### config.mk
export PLATFORM = asap7
export DESIGN_NAME = rs_bm_arb
export DESIGN_NICKNAME = d
export VERILOG_FILES = /design/src/rtl/rs_bm_arb_pkg.sv /design/src/rtl/rs_bm_tag_fifo.sv /design/src/rtl/rs_bm_arb.sv
export SDC_FILE = /design/constraint.sdc
export NUM_CORES = 1
export LEC_CHECK = 0
export BUFFER_PORTS_ARGS = -buffer_cell BUFx2_ASAP7_75t_R
export CORE_MARGIN = 1.5
export CORE_UTILIZATION = 40
export CORNER = TC
export DETAILED_ROUTE_END_ITERATION = 10
export PLACE_DENSITY = 0.73
export SYNTH_ARGS = -nofsm -noshare
export SYNTH_HDL_FRONTEND = slang
export SYNTH_SLANG_ARGS = --single-unit
### constraint.sdc
# times in ps, capacitances in fF
create_clock -name aclk -period 460 [get_ports aclk]
set_clock_uncertainty 15 [all_clocks]
set_input_delay 0 -clock aclk [delete_from_list [all_inputs] [get_ports aclk]]
set_output_delay 0 -clock aclk [all_outputs]
set_load 0.5 [all_outputs]
### src/rtl/rs_bm_arb_pkg.sv
// Shared types for the BM arbiter: syndrome/locator layouts and the round-robin picker.
// Pure declarations; no latency or backpressure of its own.
package rs_bm_arb_pkg;

  localparam int SYMB_WIDTH = 8;
  localparam int ROOTS_NUM  = 4;
  localparam int RR_MAX     = 32;

  typedef logic [ROOTS_NUM-1:0][SYMB_WIDTH-1:0] syndrome_t;
  typedef logic [ROOTS_NUM:0][SYMB_WIDTH-1:0]   poly_t;

  // One-hot grant of the first set request at or after ptr, wrapping modulo n (n <= RR_MAX).
  function automatic logic [RR_MAX-1:0] rr_pick(input logic [RR_MAX-1:0] req, input int ptr,
                                                input int n);
    logic [RR_MAX-1:0]         gnt;
    logic                      found;
    logic [$clog2(RR_MAX)-1:0] idx;
    gnt   = '0;
    found = 1'b0;
    for (int i = 0; i < RR_MAX; i++) begin
      idx = $clog2(RR_MAX)'((ptr + i) % n);
      if (i < n && !found && req[idx]) begin
        gnt[idx] = 1'b1;
        found    = 1'b1;
      end
    end
    return gnt;
  endfunction

endpackage

### src/rtl/rs_bm_tag_fifo.sv
// First-word-fall-through FIFO with full/empty/count; push to empty shows at the head next cycle.
// A push while full is dropped unless a pop frees the slot in the same cycle.
module rs_bm_tag_fifo #(
  parameter int W     = 8,
  parameter int DEPTH = 4
) (
  input  logic                       aclk,
  input  logic                       aresetn,
  input  logic                       push,
  input  logic [W-1:0]               push_dat,
  input  logic                       pop,
  output logic [W-1:0]               pop_dat,
  output logic                       full,
  output logic                       empty,
  output logic [$clog2(DEPTH+1)-1:0] count
);
  localparam int PW  = (DEPTH > 1) ? $clog2(DEPTH) : 1;
  localparam int CNW = $clog2(DEPTH+1);

  logic [W-1:0]  mem [DEPTH];
  logic [PW-1:0] wr_ptr, rd_ptr;
  logic          do_push, do_pop;

  function automatic logic [PW-1:0] ptr_inc(input logic [PW-1:0] p);
    return (p == PW'(DEPTH-1)) ? '0 : p + PW'(1);
  endfunction

  always_comb begin
    full    = (count == CNW'(DEPTH));
    empty   = (count == '0);
    do_pop  = pop & ~empty;
    do_push = push & (~full | do_pop);
    pop_dat = mem[rd_ptr];
  end

  always_ff @(posedge aclk or negedge aresetn) begin
    if (!aresetn) begin
      wr_ptr <= '0;
      rd_ptr <= '0;
      count  <= '0;
    end else begin
      if (do_push) wr_ptr <= ptr_inc(wr_ptr);
      if (do_pop)  rd_ptr <= ptr_inc(rd_ptr);
      case ({do_push, do_pop})
        2'b10:   count <= count + CNW'(1);
        2'b01:   count <= count - CNW'(1);
        default: count <= count;
      endcase
    end
  end

  always_ff @(posedge aclk) begin
    if (do_push) mem[wr_ptr] <= push_dat;
  end

endmodule

### src/rtl/rs_bm_arb.sv
// Round-robin share of one BM pipeline across CH_NUM lanes; accept T -> err_loc_vld at T+2+BM_LAT.
// The BM cannot stall, so admission is credit-limited to OUT_DEPTH results in flight or buffered.
module rs_bm_arb
  import rs_bm_arb_pkg::*;
#(
  parameter int CH_NUM    = 4,
  parameter int BM_LAT    = ROOTS_NUM,
  parameter int OUT_DEPTH = 4
) (
  input  logic                        aclk,
  input  logic                        aresetn,
  input  syndrome_t [CH_NUM-1:0]      syn_in,
  input  logic [CH_NUM-1:0]           syn_vld,
  output logic [CH_NUM-1:0]           syn_rdy,
  output syndrome_t                   bm_syndrome,
  output logic                        bm_syndrome_vld,
  input  poly_t                       bm_error_locator,
  input  logic                        bm_error_locator_vld,
  output poly_t                       err_loc,
  output logic [$clog2(CH_NUM)-1:0]   err_loc_ch,
  output logic                        err_loc_vld,
  input  logic                        err_loc_rdy,
  output logic [1:0]                  status_err
);
  localparam int CH_W = $clog2(CH_NUM);
  localparam int CW   = $clog2(OUT_DEPTH+1);
  localparam int FW   = $bits(poly_t) + CH_W;

  logic [RR_MAX-1:0]            grant_wide;
  logic [CH_NUM-1:0]            grant;
  logic [CH_W-1:0]              rr_ptr, grant_idx, issue_ch;
  logic [CW-1:0]                credit_cnt, fifo_count;
  logic                         run, issue_ok, issue, pop, push, orphan, overflow;
  logic                         fifo_full, fifo_empty;
  logic [BM_LAT-1:0]            tag_vld;
  logic [BM_LAT-1:0][CH_W-1:0]  tag_ch;
  logic [FW-1:0]                fifo_head;

  always_comb begin
    grant_wide = rr_pick(RR_MAX'(syn_vld), int'(rr_ptr), CH_NUM);
    grant      = grant_wide[CH_NUM-1:0];
    grant_idx  = '0;
    for (int i = 0; i < RR_MAX; i++) begin
      if (grant_wide[i]) grant_idx = CH_W'(i);
    end
    issue_ok = run & (credit_cnt < CW'(OUT_DEPTH));
    syn_rdy  = grant & {CH_NUM{issue_ok}};
    issue    = issue_ok & (|syn_vld);
    pop      = err_loc_vld & err_loc_rdy;
    push     = bm_error_locator_vld & tag_vld[BM_LAT-1];
    orphan   = bm_error_locator_vld & ~tag_vld[BM_LAT-1];
    overflow = push & fifo_full & ~pop;
  end

  // run keeps syn_rdy low while reset is asserted and for the first cycle after release.
  always_ff @(posedge aclk or negedge aresetn) begin
    if (!aresetn) begin
      run             <= 1'b0;
      rr_ptr          <= '0;
      bm_syndrome     <= '0;
      bm_syndrome_vld <= 1'b0;
      issue_ch        <= '0;
      credit_cnt      <= '0;
      status_err      <= '0;
    end else begin
      run             <= 1'b1;
      bm_syndrome_vld <= issue;
      if (issue) begin
        bm_syndrome <= syn_in[grant_idx];
        issue_ch    <= grant_idx;
        rr_ptr      <= (grant_idx == CH_W'(CH_NUM-1)) ? '0 : grant_idx + CH_W'(1);
      end
      case ({issue, pop})
        2'b10:   credit_cnt <= credit_cnt + CW'(1);
        2'b01:   credit_cnt <= credit_cnt - CW'(1);
        default: credit_cnt <= credit_cnt;
      endcase
      status_err <= status_err | {overflow, orphan};
    end
  end

  always_ff @(posedge aclk or negedge aresetn) begin
    if (!aresetn) begin
      tag_vld <= '0;
      tag_ch  <= '0;
    end else begin
      tag_vld[0] <= bm_syndrome_vld;
      tag_ch[0]  <= issue_ch;
      for (int i = 1; i < BM_LAT; i++) begin
        tag_vld[i] <= tag_vld[i-1];
        tag_ch[i]  <= tag_ch[i-1];
      end
    end
  end

  rs_bm_tag_fifo #(
    .W     (FW),
    .DEPTH (OUT_DEPTH)
  ) u_fifo (
    .aclk     (aclk),
    .aresetn  (aresetn),
    .push     (push),
    .push_dat ({bm_error_locator, tag_ch[BM_LAT-1]}),
    .pop      (pop),
    .pop_dat  (fifo_head),
    .full     (fifo_full),
    .empty    (fifo_empty),
    .count    (fifo_count)
  );

  assign {err_loc, err_loc_ch} = fifo_head;
  assign err_loc_vld           = ~fifo_empty;

  credit_covers_fifo: assert property (@(posedge aclk) disable iff (!aresetn)
    fifo_count <= credit_cnt);

endmodule

==> results of run 1 <==
[where the power goes]
| part | internal [mW] | switching (mW) | total (mW) |
|---|---|---|---|
| Sequential | 1.12 | 0.221 | 1.34 |
| Combinational | 1.12 | 0.791 | 1.92 |
| Clock | 0.318 | 0.216 | 0.534 |
[cell type report]
cell class,count,area [um2],area share [%]
clock inverter,3,0.160,0.0672
inverter,173,7.64,3.20
sequential,230,72.5,30.4
multi-input combinational,779,77.0,32.3
tap,150,4.37,1.83
clock buffer,48,7.71,3.23
tie,63,2.76,1.15
timing repair buffer,902,66.5,27.9
[registers in the layout, indices dropped and copies added (netlist names)]
name	count
bm_syndrome	32
bm_syndrome_vld	1
credit_cnt	3
issue_ch	2
rr_ptr	2
run	1
status_err	2
tag_ch	8
tag_vld	4
u_fifo.count	3
u_fifo.mem	168
u_fifo.rd_ptr	2
u_fifo.wr_ptr	2
[cell usage in the layout, fill, tap and decap left out, types with 3 or more instances in the layout]
master | Yosys | final
AND2x2 | 7 | 7
AND3x1 | 3 | 3
AND3x4 | 3 | 3
AO21x1 | 286 | 286
AO21x2 | 20 | 20
AO222x2 | 19 | 19
AOI21x1 | 3 | 3
AOI22x1 | 13 | 13
BUFx10 | 0 | 5
BUFx2 | 56 | 890
BUFx3 | 24 | 11
BUFx4 | 0 | 3
BUFx4f | 1 | 8
BUFx6f | 22 | 5
BUFx8 | 0 | 26
DFFASRHQNx1 | 62 | 62
DFFHQNx1 | 168 | 168
INVx1 | 170 | 172
NAND2x1 | 59 | 59
NOR2x1 | 207 | 207
OA211x2 | 100 | 100
OA21x2 | 13 | 13
OA222x2 | 12 | 12
OAI21x1 | 4 | 4
OR2x2 | 6 | 6
OR3x1 | 3 | 3
TIEHIx1 | 1 | 63
XNOR2x2 | 6 | 6
[worst reg2reg max path: stages, from the launching register on]
cell and delay (ps):
DFFASRHQNx1 85, INVx4 22, OA211x2 45, BUFx3 46
OA211x2 81, AO21x1 25, BUFx2 21, AO222x2 41
BUFx2 21, BUFx2 17, BUFx2 18
[logic make-up after synthesis]
kind of cell | Yosys count
and+or+nand+nor | 294
other | 1
AOI/OAI and AO/OA | 477
xor gates and xnor gates | 7
buffers and inverters | 276
adders and majority gates | 1
DFF | 230
[routing by layer]
metal	track usage [%]	up-vias	share of wire, %
M1	-	6026	-
M2	17.5	8006	33
M3	16.7	1290	48
M4	5.27	169	16
M5	1.68	0	2.6
M6	0	0	0
M7	0	-	0
[through the flow]
stage	std cells	setup WS (ps)
detailed placement	1670	98.3
floorplan	1348	115
global placement	1670	101
global route	2348	14.1
CTS	2070	68.6
finish	2348	15.4
[path summary, 6_finish.rpt]
path | to | depth (start not counted) | slack (ps) | from
setup / recovery | bm_syndrome[26]$_DFFE_PN0P_ | 10 | 15 | rr_ptr[1]$_DFFE_PN0P_
hold reg to reg | tag_ch[5]$_DFF_PN0_ | 1 | 29 | tag_ch[3]$_DFF_PN0_
setup reg to reg | bm_syndrome[26]$_DFFE_PN0P_ | 10 | 15 | rr_ptr[1]$_DFFE_PN0P_
hold / removal | u_fifo.mem[2][39]$_DFFE_PP_ | 9 | 7 | bm_error_locator[37]
min in group asynchronous | credit_cnt[2]$_DFFE_PN0P_ | 8 | 9 | aresetn
max in group asynchronous | u_fifo.rd_ptr[0]$_DFFE_PN0P_ | 9 | 343 | aresetn
==> summary.txt, run 1 <==
Worst setup path
  – Top delay family on crit path: compound AO/OA/AOI/OAI gates
  – CP max-delay cell: DFFASRHQNx1
  – CP max stage delay: about 85 ps
  – Critical-path cell list: INVx4 -> OA211x2 -> BUFx3 -> OA211x2 -> AO21x1 -> BUFx2 -> AO222x2 -> BUFx2 -> BUFx2 -> BUFx2
  – Critical Path Fanout Max: 50
  – Crit path DAT: 523 ps
  – Crit Path Class: reg -> reg
  – Crit end category: register
  – CP dominant cell by count: BUFx2
  – Bufs and invs on worst path: 6
  – Worst path required time: 538 ps
  – CP startpoint kind: register

Die
  – Top Ports: roughly 260
  – Initial core utilization: 40.4%
  – Core Box Area: 412 um2
  – Row Count: 75
  – Die Width: between 20 and 25 um
  – Die ar.: about 550 um2
  – Die height: between 20 and 25 um

Synthesis
  – Synth unique cells: 39
  – Compound-Gate Fraction of Synth Area: between 20 and 30%
  – Synthesized cell area: 167 um2
  – Sequential fraction of the synthesis area: 43.5%
  – Syn avg cell area: 0.130 um2
  – Synth top area cells: DFFHQNx1 (29%), AO21x1 (15%), DFFASRHQNx1 (14%), NOR2x1 (11%), OA211x2 (7.0%)
  – Synth area leader: DFFHQNx1
  – Xor-xnor portion of the synthesized cell area: 0.674%
  – Post-synth ARST share: 27.0%
  – Ys flop type: DFFHQNx1
  – Main combinational cell family by area after synthesis: compound AO/OA/AOI/OAI gates
  – Simple-Gate Fraction of Synth Area: between 10% and 20%
  – Adder-cell share of the synthesized area: less than 1%
  – Most frequent cells after synthesis: AO21x1 (286), NOR2x1 (207), INVx1 (170)
  – Synth Warn #: 1
  – Mapped Cells: around 1300
  – Flops & latches, synth: 230
  – Share of the synthesized area in the top cell type: 29.4%
  – Most frequent cell after synthesis: AO21x1

STA
  – Slew Viols, Final: 0
  – Worst slew margin: 37.6%
  – WHS: 6.64 ps
  – Fin crit share: 96.6%
  – Slew @ Worst Pin: about 200 ps
  – Tmin final: 445 ps
  – Endpoints failing hold: 0
  – Final setup vio count: 0
  – TNS Setup: 0 ps
  – RSZ-0062 raised after global routing: false
  – FMAX: roughly 2200 MHz

CTS
  – PostCTS Resize Cnt: 0
  – Cts hold-fix bufs: 349
  – Clock transition at the registers of the reported paths: 16 ps
  – Worst-case clock buffer depth: 3
  – CTS tree: done
  – Sink Count: 230
  – Post-CTS setup buffers: 0
  – Htree depth: 1
  – CTS buffer count: 29
  – Root buf cell: BUFx4
  – Clock latency on the worst-skew pair: 101 ps

Status
  – Status: complete, no violations

Power
  – Tot Pwr: 3.79 mW
  – Power per cell area: 15900 nW/um2
  – Pleak: 188 nW
  – Max VDD drop: approximately 5.4 mV

Final layout
  – Final Util: 57.9%
  – Nets: around 2400
  – P&R area growth vs syn: 43.2%
  – Fillcell total: 1800
  – Final Instance Area: 239 um2
  – Share of layout cells above drive strength 1: 52.2%
  – Antenna diodes: 0

Detailed routing
  – Total number of vias: 15500
  – Routed len/inst: between 1.5 and 2 um
  – Drt initial violations: ~450
  – Routed wl M4: 719 um
  – Routed WL: 4580 um
  – Routed length on M3: 2210 um
  – M2 WL: 1530 um
  – Avg Vias per Cell: 6.60
  – # DRC: 0
  – DRT Pass-1 Iters: 4
  – Post-DRT Antenna Nets: 0

Placed design
  – Routability Congestion: 0.571
  – Number of I/O port buffers: about 260
  – Dpl hpwl: about 2500 um
  – Placed cell area: 185 um2

Worst hold path
  – HP Class: in -> reg

GRT
  – First-pass GRT wire length: about 6300 um
  – Largest net degree at the start of global routing: 131
  – GR Util All Layers: 8.38%
  – Number of global-route vias before repair: 13000
  – Grt total ovfl: 0

Job
  – MaxCap Viol Count: 0
Note: power is estimated with default switching activity, not from simulation.
==> run 2: changes to the inputs <==
--- a/config.mk
+++ b/config.mk
@@ -11,6 +11,9 @@
 export CORNER = TC
 export DETAILED_ROUTE_END_ITERATION = 10
 export PLACE_DENSITY = 0.73
+export RECOVER_POWER = 100
 export SYNTH_ARGS = -nofsm -noshare
 export SYNTH_HDL_FRONTEND = slang
+export SYNTH_HIERARCHICAL = 1
+export SYNTH_MINIMUM_KEEP_SIZE = 0
 export SYNTH_SLANG_ARGS = --single-unit
==> run 2 against run 1 <==
Compared with the run above:
- worst setup slack improved by 6.1 ps
- global-route usage increased by 0.80 points
- core utilization down 0.63 points
- fmax grew 1.4%
- non-clock buffer count rose by 10
- area after synthesis rose by 2.8%
- largest cell class unchanged
==> summary.txt, run 2 <==
STA
  – Slew @ Worst Pin: 281 ps (+81.2 ps)
  – Fin crit share: 95.3% (-1.3 points)
  – RSZ-0062 raised after global routing: false
  – TNS Setup: 0 ps (unchanged)
  – Tmin final: 438 ps (-6.14 ps)
  – FMAX: 2280 MHz (+1.4%)
  – Endpoints failing hold: 0 (unchanged)
  – Worst slew margin: 12.2% (-25 points)
  – Final setup vio count: 0 (unchanged)
  – Slew Viols, Final: 0 (unchanged)

Final layout
  – Antenna diodes: 0 (unchanged)
  – P&R area growth vs syn: 41.8%
  – Final std cells w/o fill: 2373 (+1.1%)
  – Biggest register: u_fifo/mem
  – Nets: 2379 (+1.0%)
  – Largest regs: u_fifo/mem x168, bm_syndrome x32, tag_ch x8
  – Max FFs per register: 168 (unchanged)
  – Most common cell after layout, fill and taps aside: BUFx2
  – Share of layout cells above drive strength 1: 52.5% (+0.32 points)
  – Commonest cells after routing, fill and taps aside: BUFx2 (902), AO21x1 (265), INVx1 (186)

Worst setup path
  – Worst path required time: 541 ps (+3 ps)
  – Crit path launch: rr_ptr[0]$_DFFE_PN0P_
  – Critical Path Fanout Max: 59 (+18%)
  – Crit path DAT: 519 ps (-3 ps)
  – Crit end category: register
  – R2R depth: 10 (unchanged)
  – Crit Path Class: reg -> reg
  – Critical Path End: bm_syndrome[23]$_DFFE_PN0P_
  – CP startpoint kind: register
  – Reg2reg setup slack: 22 ps (+6 ps)
  – Crit Reg-Reg Startpoint: rr_ptr[0]$_DFFE_PN0P_
  – RR Endpoint: bm_syndrome[23]$_DFFE_PN0P_

Worst hold path
  – HP Class: in -> reg

GRT
  – GR Util All Layers: 9.18% (+0.80 points)
  – Number of global-route vias before repair: 14000 (+7.9%)
  – Grt total ovfl: 0 (unchanged)
  – Largest net degree at the start of global routing: 103 (-21%)
  – First-pass GRT wire length: 6910 um (+10%)

Synthesis
  – Share of the synthesized area in the top cell type: 28.6% (-0.81 points)
  – Post-synth ARST share: 27.0% (unchanged)
  – Mapped Cells: 1317 (+2.4%)
  – Synthesized cell area: 171 um2 (+2.8%)
  – Most frequent cells after synthesis: AO21x1 (265), INVx1 (183), DFFHQNx1 (168)
  – Syn avg cell area: 0.130 um2 (+0.42%)
  – Synth area leader: DFFHQNx1
  – Synth unique cells: 37 (-5.1%)
  – Ys flop type: DFFHQNx1
  – Synth top area cells: DFFHQNx1 (29%), DFFASRHQNx1 (14%), AO21x1 (14%), AOI21x1 (8.7%), OA211x2 (6.3%)
  – Synth Warn #: 33 (+32)
  – Flops & latches, synth: 230 (unchanged)
  – Sequential fraction of the synthesis area: 42.3% (-1.2 points)
  – Most frequent cell after synthesis: AO21x1

Detailed routing
  – Avg Vias per Cell: 6.95 (+5.3%)
  – Routed len/inst: 2.10 um (+7.7%)
  – Routed wl M4: 795 um (+11%)
  – Post-DRT Antenna Nets: 0 (unchanged)
  – M2 WL: 1610 um (+5.1%)
  – Top sig layer: M5
  – Drt initial violations: 440 (-1.8%)
  – Routed length on M3: 2460 um (+11%)
  – DRT Pass-1 Iters: 4 (unchanged)
  – # DRC: 0 (unchanged)
  – Routed WL: 4980 um (+8.8%)
  – Total number of vias: 16500 (+6.4%)

Power
  – Power per cell area: 4900 nW/um2 (-69%)
  – Pleak: 245 nW (+30%)
  – Max VDD drop: 2.59 mV (-52%)

Placed design
  – Number of I/O port buffers: 257 (unchanged)
  – Routability Congestion: 0.560 (-1.9%)
  – Dpl hpwl: 2730 um (+9.4%)
  – Placed cell count: 1688 (+1.1%)

Die
  – Die ar.: 562 um2 (+2.5%)
  – Top Ports: 258 (unchanged)
  – Row Count: 76 (+1.3%)
  – Initial core utilization: 40.4% (-0.041 points)
  – Die height: 23.7 um (+1.2%)
  – Core Box Area: 424 um2 (+2.9%)
  – Die Width: 23.7 um (+1.2%)

CTS
  – Root buf cell: BUFx4
  – Post-CTS setup buffers: 0 (unchanged)
  – Clock transition at the registers of the reported paths: 16 ps (about the same)
  – Cts hold-fix bufs: 351 (+0.57%)
  – Sink Count: 230 (unchanged)
  – CTS buffer count: 29 (unchanged)
  – CTS tree: done
  – Clock latency on the worst-skew pair: 102 ps (about the same)
  – PostCTS Resize Cnt: 0 (unchanged)
  – Worst-case clock buffer depth: 3 (unchanged)
  – Htree depth: 1 (unchanged)

Status
  – Status: complete, no violations

Job
  – MaxCap Viol Count: 0 (unchanged)
==> run 2: how the worst min path moves through the flow <==
stage | start | endpoint | slack [ps] | cells past startpoint
final | bm_error_locator_vld | status_err[0]$_DFF_PN0_ | 7 | 8
after CTS | syn_in[46] | bm_syndrome[14]$_DFFE_PN0P_ | -77 | 4
after detailed placement | bm_error_locator_vld | status_err[0]$_DFF_PN0_ | 11 | 2
after global routing | bm_error_locator_vld | status_err[0]$_DFF_PN0_ | 2 | 8
after global placement | bm_error_locator_vld | status_err[0]$_DFF_PN0_ | 11 | 2
after floorplan | aresetn | bm_syndrome[0]$_DFFE_PN0P_ | -36 | 0
==> run 2: per-stage QoR <==
step | util [%] | area, um2 | hold slack [ps] | power, mW | setup WS, ps
after floorplan | - | 174 | -36.2 | 0.586 | 90.7
after global placement | 44.6 | 189 | 10.6 | 0.618 | 65.9
after detailed placement | 44.6 | 189 | 10.8 | 0.619 | 57.9
after CTS | 52.4 | 222 | -76.6 | 1.15 | 45.3
after global routing | 57.3 | 243 | 1.75 | 1.22 | 10.8
final | 57.3 | 243 | 7.29 | 1.19 | 21.6
==> run 2: final cells by class <==
cell class	instances	area [um2]
Fill cell	1892	181
Tap cell	152	4.43
Clock inverter	5	0.306
Inverter	188	8.31
Clock buffer	45	7.00
Sequential cell	230	72.5
Tie cell	63	2.76
Timing Repair Buffer	912	67.3
Multi-Input combinational cell	778	80.4
==> run 2: logic make-up after synthesis <==
logic type	share of synthesized area, %
other	0.0510
xor gates and xnor gates	0.561
and+or+nand+nor	9.08
AOI/OAI and AO/OA	37.2
adders and majority gates	0.119
buffers and inverters	10.7
DFF	42.3
==> run 2: worst max-delay path, cell delays in order (launching register included) <==
cell	delay [ps]
DFFASRHQNx1	91
NAND2x2	27
OA211x2	33
OAI21x1	30
BUFx6f	54
AO21x1	39
BUFx2	20
AO222x2	41
BUFx2	21
BUFx2	18
BUFx2	18
==> run 2: report_power, final <==
group	leakage [nW]	internal [mW]	switching (mW)
registers	45.3	0.528	0.0000359
logic	190	0.0956	0.0612
clock network	9.64	0.288	0.217
total	245	0.911	0.278
==> run 2: metal layers <==
metal	vias up	global-route usage, %
M1	6248	-
M2	8696	18.7
M3	1391	19.4
M4	154	5.03
M5	0	1.55
M6	0	0
M7	-	0
